===== config.mk =====
export PLATFORM = ihp-sg13g2
export DESIGN_NAME = text_overlay_gen
export DESIGN_NICKNAME = d
export VERILOG_FILES = /design/src/rtl/text_overlay_gen.sv
export SDC_FILE = /design/constraint.sdc
export NUM_CORES = 1
export LEC_CHECK = 0
export BUFFER_PORTS_ARGS = -buffer_cell sg13g2_buf_2
export CORE_MARGIN = 20
export CORE_UTILIZATION = 45
export DETAILED_ROUTE_END_ITERATION = 10
export GPL_TIMING_DRIVEN = 0
export PLACE_DENSITY = 0.76
export SYNTH_ARGS = -nofsm -noshare
export SYNTH_HDL_FRONTEND = slang
export SYNTH_SLANG_ARGS = --single-unit

===== constraint.sdc =====
create_clock -name clk -period 1.34 [get_ports clk]
set_input_delay 0.268 -clock clk [delete_from_list [all_inputs] [get_ports clk]]
set_output_delay 0.268 -clock clk [all_outputs]
set_load 0.02 [all_outputs]

===== src/rtl/text_overlay_gen.sv =====
// rtl/text_overlay_gen.sv - "ISA" text overlay: pixel to font ROM address, glyph bit select, colour cycling
// Define TEXT_BLINK_EN to add frame-driven text blinking.
module text_overlay_gen #(
  parameter logic [9:0]  TEXT_X0      = 10'd256,
  parameter logic [9:0]  TEXT_Y0      = 10'd224,
  parameter logic [7:0]  COLOR_FRAMES = 8'd60,
  parameter logic [7:0]  BLINK_FRAMES = 8'd30,
  parameter logic [11:0] BG_COLOR     = 12'h000
) (
  input  logic        clk,
  input  logic        reset,
  input  logic [9:0]  pixel_x,
  input  logic [9:0]  pixel_y,
  input  logic        video_on,
  input  logic        pixel_tick,
  output logic [5:0]  rom_addr,
  input  logic [7:0]  rom_data,
  output logic        text_on,
  output logic [11:0] rgb
);

  typedef enum logic [1:0] {RED, GREEN, BLUE} color_t;

  color_t      state, state_next;
  logic [7:0]  frame_cnt;
  logic [11:0] fg;
  logic [9:0]  dx, dy;
  logic [1:0]  char_code;
  logic        in_region;
  logic [2:0]  col_d1;
  logic        in_region_d1, video_on_d1;
  logic        frame_pulse, color_wrap, show;
  logic        glyph_bit, text_on_next;
  logic [11:0] rgb_next;

  assign dx        = pixel_x - TEXT_X0;
  assign dy        = pixel_y - TEXT_Y0;
  assign in_region = (pixel_x >= TEXT_X0) && (dx < 10'd24) &&
                     (pixel_y >= TEXT_Y0) && (dy < 10'd16);
  // Glyph 0 is blank, so the string's three cells map to codes 1..3.
  assign char_code = dx[4:3] + 2'd1;
  assign rom_addr  = in_region ? {char_code, dy[3:0]} : 6'h00;

  assign frame_pulse = pixel_tick && (pixel_x == 10'd0) && (pixel_y == 10'd0);
  assign color_wrap  = frame_pulse && (frame_cnt == COLOR_FRAMES - 8'd1);

  always_ff @(posedge clk) begin
    if (reset) begin
      col_d1       <= 3'd0;
      in_region_d1 <= 1'b0;
      video_on_d1  <= 1'b0;
    end else begin
      col_d1       <= dx[2:0];
      in_region_d1 <= in_region;
      video_on_d1  <= video_on;
    end
  end

  // Stage-1 context lines up with the ROM's one-clock registered read.
  assign glyph_bit    = rom_data[3'd7 - col_d1];
  assign text_on_next = video_on_d1 && in_region_d1 && glyph_bit && show;
  assign rgb_next     = !video_on_d1 ? 12'h000 : (text_on_next ? fg : BG_COLOR);

  always_ff @(posedge clk) begin
    if (reset) begin
      text_on <= 1'b0;
      rgb     <= 12'h000;
    end else begin
      text_on <= text_on_next;
      rgb     <= rgb_next;
    end
  end

  always_ff @(posedge clk) begin
    if (reset) begin
      frame_cnt <= 8'd0;
      state     <= RED;
    end else begin
      state <= state_next;
      if (frame_pulse)
        frame_cnt <= color_wrap ? 8'd0 : frame_cnt + 8'd1;
    end
  end

  always_comb begin
    state_next = state;
    fg         = 12'hF00;
    case (state)
      RED: begin
        fg = 12'hF00;
        if (color_wrap) state_next = GREEN;
      end
      GREEN: begin
        fg = 12'h0F0;
        if (color_wrap) state_next = BLUE;
      end
      BLUE: begin
        fg = 12'h00F;
        if (color_wrap) state_next = RED;
      end
      default: state_next = RED;
    endcase
  end

`ifdef TEXT_BLINK_EN
  logic [7:0] blink_cnt;

  always_ff @(posedge clk) begin
    if (reset) begin
      blink_cnt <= 8'd0;
      show      <= 1'b1;
    end else if (frame_pulse) begin
      if (blink_cnt == BLINK_FRAMES - 8'd1) begin
        blink_cnt <= 8'd0;
        show      <= ~show;
      end else begin
        blink_cnt <= blink_cnt + 8'd1;
      end
    end
  end
`else
  logic blink_frames_unused;

  assign blink_frames_unused = ^BLINK_FRAMES;
  assign show = 1'b1;
`endif

endmodule


# Word-level counts from Yosys, hierarchy flattened
# Index checks and enable logic that the tools add are counted.
dict set report word_totals {
  register_bits 28
  input_bits 32
  output_inout_bits 19
  wordCells 47
}
dict set report classes {
  addsub 5
  order_cmp 5
  eq_ne 6
  mux 9
  bitwise_logic 2
  reduce_logical 13
}
# op n
set op_table {}
lappend op_table {{one-hot mux 12 bit (2 select lines)} 1}
lappend op_table {{logical NOT 10 bit} 2}
lappend op_table {{less-than comparator 10 x 5 -> 1 bit, second input constant} 2}
lappend op_table {{greater-or-equal comparator 10 x 8 -> 1 bit, second input constant} 1}
lappend op_table {{greater-or-equal comparator 10 x 9 -> 1 bit, second input constant} 1}
lappend op_table {{subtractor 10 x 8 -> 10 bit, second input constant} 1}
lappend op_table {{subtractor 10 x 9 -> 10 bit, second input constant} 1}
lappend op_table {{adder 8 x 1 -> 8 bit, second input constant} 1}
lappend op_table {{equality test 8 x 6 -> 1 bit, second input constant} 1}
lappend op_table {{logical AND 1 bit} 8}
lappend op_table {{two-way mux 8 bit} 1}
lappend op_table {{two-way mux 2 bit} 3}
lappend op_table {{two-way mux 6 bit} 1}
lappend op_table {{inequality test 2 bit, second input constant} 3}
lappend op_table {{one-hot mux 2 bit (3 select lines)} 1}
lappend op_table {{less-than comparator 3 x 4 -> 1 bit, second input constant} 1}
lappend op_table {{binary-select mux 1 bit (select 3 bit)} 1}
lappend op_table {{AND reduction 3 bit} 1}
lappend op_table {{OR reduction 3 bit} 1}
lappend op_table {{subtractor 3 bit, first input constant} 1}
lappend op_table {{adder 2 x 1 -> 2 bit, second input constant} 1}
lappend op_table {{equality test 2 x 1 -> 1 bit, second input constant} 1}
lappend op_table {{equality test 2 bit, second input constant} 1}
lappend op_table {{logical NOT 2 bit} 1}
lappend op_table {{other kinds (2)} 3}

# Logic depth before layout (Yosys ltp)
# Gate-level depths: netlist of run 1.
dict set report logic_depth {
  depth_word 6
  mapped_depth 5
  ltp_nobuf 5
}

# Worst setup path after synthesis of run 1
# OpenSTA, ideal clock, no wires.
dict set report synth_timing {
  path_type {input-to-reg}
  startpoint {input port pixel_y[7]}
  endpoint {register state[1]}
  setup_time_ns 0.122
  arrival_ns 1.060
  required_time_ns 1.218
  path_slack_ns 0.158
  stages 5
  path_buffers 0
  cell_sequence {nor4_2 > nand3_1 > nor4_1 > mux2_1 > nor2_1}
}
dict set report synth_via {
  elab_chain_cells 5
  elab_cells_between_ends 7
  cone_classes {3 x eq/ne; 4 x reduce/logical}
}
# element line_no
set synth_lines {}
lappend synth_lines {{start, declared} 13} ;# input logic [9:0] pixel_y,
lappend synth_lines {{logical NOT 10 bit *} 44} ;# assign frame_pulse = pixel_tick && (pixel_x == 10'd0) && (pixel_y == 10'd0);
lappend synth_lines {{logical AND 1 bit *} 44}
lappend synth_lines {{logical AND 1 bit *} 45} ;# assign color_wrap = frame_pulse && (frame_cnt == COLOR_FRAMES - 8'd1);
lappend synth_lines {{inequality test 2 bit (no line)} --}
lappend synth_lines {{AND reduction 3 bit (no line) *} --}
lappend synth_lines {{end signal, assigned} 79} ;# state <= state_next;
lappend synth_lines {{end, declared} 24} ;# color_t state, state_next;
# Every way passes the cells marked *; elsewhere a longest branch is shown, timed or not.
# A chain may end at the register's enable or synchronous reset.

# Worst setup path after layout of run 1
dict set report layout_timing {
  startpoint {input port pixel_y[7]}
  endpoint {output port rom_addr[5]}
}
dict set report layout_via {
  elab_chain_cells 4
  elab_cells_between_ends 6
  cone_classes {1 x add/sub; 2 x order compare; 1 x mux; 2 x reduce/logical}
}
# element line_no
set layout_lines {}
lappend layout_lines {{subtractor 10 x 8 -> 10 bit / greater-or-equal comparator 10 x 8 -> 1 bit (equally long branches)} {37, 39}}
lappend layout_lines {{less-than comparator 10 x 5 -> 1 bit / logical AND 1 bit (equally long branches)} {39, 38}}
lappend layout_lines {{logical AND 1 bit *} 39} ;# (pixel_y >= TEXT_Y0) && (dy < 10'd16);
lappend layout_lines {{two-way mux 6 bit *} 42} ;# assign rom_addr = in_region ? {char_code, dy[3:0]} : 6'h00;
lappend layout_lines {{end, declared} 16} ;# output logic [5:0] rom_addr,
# Marks and branches as above.

==> flow_summary.yaml, run 1 <==
logic_synthesis:
  synth.most_common_cell: "dfrbpq_1"
  yosys_register_bits: 19
  synth_ff_type: "dfrbpq_1"
  synth.avg_cell_area_sq_um: 16.6
  synth_cell_type_count: 27
  synth.area.top_cells: "dfrbpq_1, mux4_1, nor4_1, buf_1, mux2_1"
  ys_top_cells_by_count: "dfrbpq_1, buf_1, nand2_1, nor2_1, nor2b_1"
  synth_area_sq_mm: 0.00193
  yosysWarningCount: 1
  synth_top_area_share_pct: 48.3
  synth-seq-area-share_pct: 48.3
  netlist_instances: 116
  yosys.area.top_type: "dfrbpq_1"
placement:
  gp_congestion: 0.610
  portBuffers: 50
  place_inst: 185
  dp_hpwl_mm: 3.61
  placed_area_sq_mm: 0.00252
critical_path:
  critical_path_class: "in -> out"
  worstPathArrival_ps: 1010
  cp_num_buf_inv: 2
  path_cells: "buf_8 > nand4_1 > a21oi_1 > nor2b_2 > nor2b_2 > buf_8"
  cp-start-kind: "input pin"
  critical_path.endpoint_type: "output port"
  path_delay_family: "simple AND/OR/NAND/NOR gates"
  crit_fanout: 6
  slowest_delay_ps: 180
  crit_required_ps: 1070
  cpMaxStageDelayCell: "nor2b_2"
route:
  drtPass1Iterations: 4
  ant_nets: 0
  routed_wirelength_mm: 4.28
  wl_per_cell_microns: 22.2
  drtIter0Drc: 56
  vias: 962
  viasPerCell: 4.98
  post-route-drc-count: 0
grt:
  grt_overflow: 0
  antenna_found_initial: 0
  grt_pass1_wl_mm: 6.60
  grt_pass1_vias: 1001
  grt_util_all_layers_pct: 5.70
  grt_max_degree: 9
floorplan:
  dieArea_sq_mm: 0.0111
  chipHeight_microns: 105
  io_pins: 51
  start_util_pct: 49.2
  nWellTaps: 0
  dieWidth_microns: 105
  core.rowCount: 16
  coreArea_sq_mm: 0.00392
layout:
  fin_util_pct: 67.6
  nNetsFinal: 226
  area_growth_pct: 37.5
  fin_cells: 193
  diodes: 0
  drive_above_1_share_pct: 31.1
  design_area_sq_mm: 0.00265
cts:
  clk_pin_slew_worst_paths_ps: 60
  clockBufferDepth: 2
  cts_buffers: 5
  cts_tree: "done"
  root_buffer: "buf_2"
  hold_buffers: 0
  htree_levels: 2
  clk_latency_ps: 190
  cts_sinks: 19
pwr:
  power_density_mw_per_mm2: 397
  p_total_uw: 1050
  ir_worst_vdd_uv: 2440
  cellLeakagePower_uw: 0.0934
timing:
  slew_viol_final: 0
  tns_ps: 0
  drv_fanout: 0
  timing.final.crit_share_pct: 95.2
  fin_worst_skew_ps: 7.32
  period_minus_slack_ps: 1280
  worstMarginPinSlew_ps: 313
  maxSlewHeadroom_pct: 87.5
  fmax_mhz: 784
  finalSetupViolCount: 0
  finalHoldViolations: 0
run:
  max_cap_violations: 0
hold_path:
  hold_path.class: "in -> reg"
status:
  outcome: "complete, no violations"
==> cells in the final DEF (no fill, tap or decap), drive strengths merged <==
master / instances
and2: 7
nor3: 5
nand3: 2
and4: 1
tiehi: 19
o21ai: 2
dfrbpq: 19
mux4: 2
and3: 1
nor2: 8
nand4: 2
nor4: 9
nand2: 10
or3: 1
buf: 68
or4: 3
a221oi: 1
or2: 1
xnor2: 2
inv: 7
nand2b: 3
xor2: 1
mux2: 4
a21oi: 7
nor2b: 8
==> state kept, by name, indices dropped and copies added, names as in the netlist <==
name / count
frame_cnt: 8
col_d1: 3
rgb: 3
state: 2
in_region_d1: 1
text_on: 1
video_on_d1: 1
==> power by group <==
| part | internal, uW | total (uW) | switching, uW |
|---|---|---|---|
| combinational | 48.0 | 81.3 | 33.2 |
| sequential | 771 | 776 | 4.43 |
| clock | 76.4 | 194 | 118 |
==> through the flow <==
stage                     worst slack [ps]  hold WS, ps
after floorplan                        158          245
after global placement               -69.0          253
after detailed placement             -82.7          260
after CTS                             31.5          211
after global routing                 -4.87          198
final                                 64.9          224
==> metal layers <==
metal / global-route usage [%] / vias to the layer above / routed length, microns
Metal3: 9.63 / 10 / 2000
Metal2: 13.7 / 403 / 2230
Metal4: 0 / 0 / 49
Metal5: 0 / - / 0
Metal1: - / 549 / -
==> final cells by class <==
| type | instances | area, sq um |
|---|---|---|
| fill | 202 | 1270 |
| tie | 19 | 138 |
| sequential | 19 | 931 |
| clock inverter | 1 | 5.44 |
| inverter | 6 | 32.7 |
| clock buffer | 5 | 45.4 |
| multi-input combinational | 80 | 891 |
| buffer | 10 | 72.6 |
| timing repair buffer | 53 | 533 |
==> logic make-up after synthesis <==
family                 share of synthesized area, %
other                                         0.377
AND/OR/NAND/NOR                                30.9
AO/OA/AOI/OAI                                  4.99
flip-flops                                     48.3
buffers and inverters                          5.46
multiplexers                                   7.72
XOR/XNOR                                       2.26
==> final timing paths <==
path	from	end	slack [ps]	depth (start not counted)
setup / recovery	pixel_y[7]	rom_addr[5]	60	6
hold / removal	video_on	video_on_d1$_SDFF_PP0_	220	2
setup reg to reg	frame_cnt[0]$_SDFFE_PP0P_	state[1]$_SDFFE_PP0P_	140	5
hold reg to reg	state[1]$_SDFFE_PP0P_	state[0]$_SDFFE_PP0P_	280	1
==> repair_timing <==
action                                  4_1_cts  5_1_grt
endpoints found under the setup margin        5        5
gates resized for setup                       1        5
endpoints found under the hold margin         0        0
setup buffers                                 0        2
pin swaps                                     0        1
(Power assumes the default switching activity.)
==> run 2, diff against run 1 <==
--- a/config.mk
+++ b/config.mk
@@ -5,12 +5,13 @@
 export SDC_FILE = /design/constraint.sdc
 export NUM_CORES = 1
 export LEC_CHECK = 0
+export ABC_AREA = 1
 export BUFFER_PORTS_ARGS = -buffer_cell sg13g2_buf_2
 export CORE_MARGIN = 20
 export CORE_UTILIZATION = 45
 export DETAILED_ROUTE_END_ITERATION = 10
 export GPL_TIMING_DRIVEN = 0
-export PLACE_DENSITY = 0.76
+export PLACE_DENSITY = 0.74
 export SYNTH_ARGS = -nofsm -noshare
 export SYNTH_HDL_FRONTEND = slang
 export SYNTH_SLANG_ARGS = --single-unit
==> flow_summary.yaml, run 2 <==
route:
  post-route-drc-count: 0
  wl_per_cell_microns: 18.9
  ant_nets: 0
  drtIter0Drc: 46
  vias: 1132
  drtPass1Iterations: 4
  wl_metal4_microns: 134
  dr_wl_metal3_mm: 1.89
  viasPerCell: 4.80
  metal2Wirelength_mm: 2.43
  routed_wirelength_mm: 4.45
timing:
  period_minus_slack_ps: 1230
  fin_worst_skew_ps: 7.28
  finalHoldViolations: 0
  timing.final.crit_share_pct: 91.9
  finalSetupViolCount: 0
  maxSlewHeadroom_pct: 91.6
  rsz0062_at_grt: "no"
  slew_viol_final: 0
  tns_ps: 0
  drv_fanout: 0
  worstMarginPinSlew_ps: 210
  fmax_mhz: 812
critical_path:
  ff2ff_setup_slack_ps: 380
  crit_top_cell: "buf_2"
  regToRegStartpoint: "frame_cnt[3]$_SDFFE_PP0P_"
  crit_required_ps: 1070
  path_delay_family: "simple AND/OR/NAND/NOR gates"
  critical_path_class: "in -> out"
  timing.rr.end: "state[0]$_SDFFE_PP0P_"
  crit_fanout: 7
  cpMaxStageDelayCell: "nand2_1"
  critical_path.endpoint_type: "output port"
  cp_num_buf_inv: 2
  slowest_delay_ps: 170
  path_cells: "buf_2 > nand4_1 > a21oi_1 > nand2_1 > nor2b_1 > buf_2"
  reg2reg_depth: 7
  worstPathArrival_ps: 960
  cp-start-kind: "input pin"
layout:
  final_cell_mix: "buf_2, nand2_1, nor2_1, dfrbpq_1, tiehi"
  reg_top3: "frame_cnt (8), col_d1 (3), rgb (3)"
  drive_above_1_share_pct: 30.5
  multi_input_area_sq_mm: 0.00105
  design_area_sq_mm: 0.00277
  fin_cells: 236
  ff_latch_area_sq_um: 931
  largest_register_ffs: 8
  largest-register: "frame_cnt"
  fillers: 253
  nNetsFinal: 269
  diodes: 0
  area_growth_pct: 30.1
  mostFrequentLayoutCell: "buf_2"
cts:
  cts.repair.resized: 0
  clk_pin_slew_worst_paths_ps: 60
  cts_setup_buffers: 0
  cts_tree: "done"
  root_buffer: "buf_2"
  clk_latency_ps: 190
  htree_levels: 2
  clockBufferDepth: 2
  hold_buffers: 0
  cts_sinks: 19
  cts_buffers: 5
floorplan:
  dieArea_sq_mm: 0.0118
  start_util_pct: 48.3
  io_pins: 51
  chipHeight_microns: 109
  core.rowCount: 17
  dieWidth_microns: 109
  nWellTaps: 0
  coreArea_sq_mm: 0.00441
logic_synthesis:
  muxShareOfSynthArea_pct: 0
  synth_comb_area_leader: "simple AND/OR/NAND/NOR gates"
  synth_top_area_share_pct: 43.7
  yosys_register_bits: 19
  synth.area.top_cells: "dfrbpq_1, nand2_1, nor2_1, nor2b_1, nand3_1"
  yosys.area.top_type: "dfrbpq_1"
  synth_cell_type_count: 22
  synthXorXnorAreaFrac_pct: 2.72
  yosys.area_share.simple_pct: 40.9
  synth_area_sq_mm: 0.00213
  ys_top_cells_by_count: "nand2_1, nor2_1, dfrbpq_1, nor2b_1"
  synth.avg_cell_area_sq_um: 13.2
  synth_compound_area_share_pct: 5.62
  netlist_instances: 161
  yosysWarningCount: 1
  synth.most_common_cell: "nand2_1"
  synth_ff_type: "dfrbpq_1"
  synth-seq-area-share_pct: 43.7
pwr:
  switchingPower_uw: 159
  intPower_uw: 884
  p_total_uw: 1040
  power_density_mw_per_mm2: 376
  cellLeakagePower_uw: 0.113
  combPwrFrac_pct: 7.2
  clkPwrFrac_pct: 18.9
  power_frac_seq_pct: 73.9
  ir_worst_vdd_uv: 3530
  sw_frac_of_total_pct: 15.2
placement:
  gp_congestion: 0.609
  place_inst: 230
  placed_area_sq_mm: 0.00272
  dp_hpwl_mm: 3.84
  portBuffers: 50
grt:
  grt_overflow: 0
  antenna_found_initial: 0
  grt_max_degree: 9
  grt_util_all_layers_pct: 5.47
  grt_pass1_vias: 1093
  grt_pass1_wl_mm: 6.98
hold_path:
  hold_path.class: "in -> reg"
  worstHoldEndpoint: "frame_cnt[0]$_SDFFE_PP0P_"
  hp-start: "reset"
  holdPathStages: 2
status:
  outcome: "complete, no violations"
run:
  max_cap_violations: 0
-- run 2: cell types whose count changed in the layout (fill, tap and decap cells not counted), sizes merged, moves of 2 or more --
cell   delta
nand2    +26
nor2     +23
nor4      -9
nand3     +8
nor2b     +8
and2      -7
inv       +4
mux2      -4
o21ai     +3
or4       -3
mux4      -2
-- run 2: worst max path at each step --
stage,from,end,cells past startpoint
floorplan,pixel_x[9],rom_addr[0],5
CTS,pixel_y[5],rom_addr[0],6
detailed placement,pixel_y[5],rom_addr[0],6
global placement,pixel_x[9],rom_addr[5],7
finish,pixel_y[5],rom_addr[0],6
global route,pixel_x[9],rom_addr[0],7
-- run 2: cell type report --
cell class | count | share of cell area (%)
Tie cell | 19 | 4.97
Clock buffer | 5 | 1.64
Clock inverter | 1 | 0.196
Inverter | 10 | 2.09
Sequential cell | 19 | 33.6
Multi-Input combinational cell | 120 | 37.8
Timing Repair Buffer | 51 | 16.6
Buffer | 11 | 3.14
-- run 2: worst register-to-register path: cells and delay by family (launching register included) --
kind / cells / stage delay (ps)
AND/OR/NAND/NOR: 7 / 600
flip-flops: 1 / 230
-- run 2: routing by layer --
metal   track usage [%]  part of all wire [%]  up-vias
Metal3             7.71                    42       33
Metal2             14.9                    55      454
Metal1                -                     -      645
Metal5                0                     0        -
Metal4            0.241                   3.0        0
-- run 2: cells by family after synthesis --
logic type,count (synthesis)
compound gates,13
flops,19
other cells,1
xor+xnor,4
buf+inv,21
simple gates,103
-- run 2: stage by stage --
stage / utilization [%] / setup slack (ps) / hold WS (ps)
finish: 62.9 / 108 / 197
global route: 62.9 / 24.7 / 176
CTS: 62.9 / 101 / 190
detailed placement: 61.7 / 97.5 / 319
global placement: 61.6 / 168 / 309
floorplan: - / 299 / 288
-- run 2: power by group through the flow --
stage | Sequential [uW] | Clock (uW) | Combinational (uW)
after floorplan | 782 | 0 | 34.4
after global placement | 783 | 0 | 70.5
after detailed placement | 783 | 0 | 74.7
after CTS | 770 | 202 | 74.8
after global routing | 769 | 223 | 83.9
final | 770 | 197 | 75.3
==> run 3, diff against run 2 <==
--- a/config.mk
+++ b/config.mk
@@ -6,12 +6,13 @@
 export NUM_CORES = 1
 export LEC_CHECK = 0
 export ABC_AREA = 1
-export BUFFER_PORTS_ARGS = -buffer_cell sg13g2_buf_2
 export CORE_MARGIN = 20
 export CORE_UTILIZATION = 45
 export DETAILED_ROUTE_END_ITERATION = 10
+export DONT_BUFFER_PORTS = 1
 export GPL_TIMING_DRIVEN = 0
-export PLACE_DENSITY = 0.74
+export PLACE_DENSITY = 0.64
+export SLEW_MARGIN = 25
 export SYNTH_ARGS = -nofsm -noshare
 export SYNTH_HDL_FRONTEND = slang
 export SYNTH_SLANG_ARGS = --single-unit
==> flow_summary.yaml, run 3 (synthesis gave the netlist of run 2 again) <==
status:
  outcome: "complete, no violations"
floorplan:
  nWellTaps: 0
  core.rowCount: 17
  chipHeight_microns: 109
  dieArea_sq_mm: 0.0118
  coreArea_sq_mm: 0.00441
  io_pins: 51
  dieWidth_microns: 109
  start_util_pct: 48.3
layout:
  fillers: 265
  area_growth_pct: 8.85
  mostFrequentLayoutCell: "nand2_1"
  largest_register_ffs: 8
  ff_latch_area_sq_um: 931
  final_cell_mix: "nand2_1, nor2_1, dfrbpq_1, tiehi, nor2b_1"
  drive_above_1_share_pct: 11.8
  diodes: 0
  largest-register: "frame_cnt"
  reg_top3: "frame_cnt (8), col_d1 (3), rgb (3)"
  fin_util_pct: 52.6
  multi_input_area_sq_mm: 0.00105
  nNetsFinal: 219
grt:
  grt.busiest_layer: "Metal2"
  grt.metal2_usage_pct: 12.0
  use_metal3_pct: 7.86
  grt_overflow: 0
  antenna_found_initial: 0
  grt_pass1_wl_mm: 6.21
  grt_max_degree: 9
  grt_util_all_layers_pct: 4.84
  grt_pass1_vias: 1008
  use_metal4_pct: 0
timing:
  drv_fanout: 0
  maxSlewHeadroom_pct: 90.5
  slew_viol_final: 0
  rsz0062_at_grt: "no"
  finalSetupViolCount: 0
  timing.final.crit_share_pct: 87.1
  fmax_mhz: 857
  tns_ps: 0
  whs_ps: 121
  fin_worst_skew_ps: 9.66
  period_minus_slack_ps: 1170
  worstMarginPinSlew_ps: 239
  finalHoldViolations: 0
critical_path:
  reg2reg_depth: 8
  worstPathArrival_ps: 900
  critical_path.endpoint_type: "output port"
  cp-start-kind: "input pin"
  critical_path_class: "in -> out"
  path_cells: "nor2_2 > nand2_1 > nor2_2 > nand2_1 > nor2b_1"
  ff2ff_setup_slack_ps: 390
  cpMaxStageDelayCell: "nor2b_1"
  crit_required_ps: 1070
  crit_fanout: 7
  slowest_delay_ps: 250
placement:
  dp_hpwl_mm: 3.20
  gp_congestion: 0.587
  portBuffers: 0
pwr:
  cellLeakagePower_uw: 0.135
  ir_worst_vdd_uv: 4180
  p_total_uw: 1010
  power_density_mw_per_mm2: 434
route:
  drtPass1Iterations: 6
  wl_per_cell_microns: 20.7
  ant_nets: 0
  routed_wirelength_mm: 3.85
  drtIter0Drc: 34
  viasPerCell: 5.26
  post-route-drc-count: 0
  vias: 978
cts:
  cts_sinks: 19
  hold_buffers: 0
  cts_setup_buffers: 0
  cts.repair.resized: 0
  cts_tree: "done"
  root_buffer: "buf_2"
  clockBufferDepth: 2
  clk_latency_ps: 190
  htree_levels: 2
  clk_pin_slew_worst_paths_ps: 60
  cts_buffers: 5
hold_path:
  hold_path.class: "in -> reg"
  holdPathStages: 1
run:
  max_cap_violations: 0
run 3: cell types whose count changed in the layout (fill, tap and decap cells not counted):
cell,change
buf_2,-50
run 3: critical path, delay by kind of cell:
kind	cells	cell delay, ps
and+or+nand+nor	5	620
run 3: metrics by stage:
stage	instance area (sq um)	cells	setup WS, ps
after global routing	2320	186	90.6
final	2320	186	173
after CTS	2320	186	173
after floorplan	2260	179	299
after detailed placement	2270	180	173
after global placement	2260	179	211
run 3: final cells by class:
cell class | count | share of cell area (%)
Clock inverter | 1 | 0.235
Clock buffer | 5 | 1.95
Multi-Input combinational cell | 120 | 45.2
Sequential cell | 19 | 40.1
Inverter | 10 | 2.50
Timing Repair Buffer | 1 | 0.313
Buffer | 11 | 3.75
Tie cell | 19 | 5.94
run 3: metal layers:
| metal | vias to the layer above | wire (microns) |
|---|---|---|
| Metal5 | - | 0 |
| Metal4 | 0 | 105 |
| Metal3 | 19 | 1850 |
| Metal2 | 412 | 1900 |
| Metal1 | 547 | - |
run 3: report_power, final:
group / internal (uW) / switching (uW)
sequential: 768 / 2.71
combinational: 17.6 / 22.5
clock: 76.4 / 120
run 3: worst paths after layout:
| check | startpoint | end |
|---|---|---|
| setup / recovery | pixel_x[5] | rom_addr[3] |
| hold / removal | reset | frame_cnt[0]$_SDFFE_PP0P_ |
| setup reg to reg | frame_cnt[4]$_SDFFE_PP0P_ | state[0]$_SDFFE_PP0P_ |
| hold reg to reg | state[1]$_SDFFE_PP0P_ | rgb[3]$_SDFF_PP0_ |
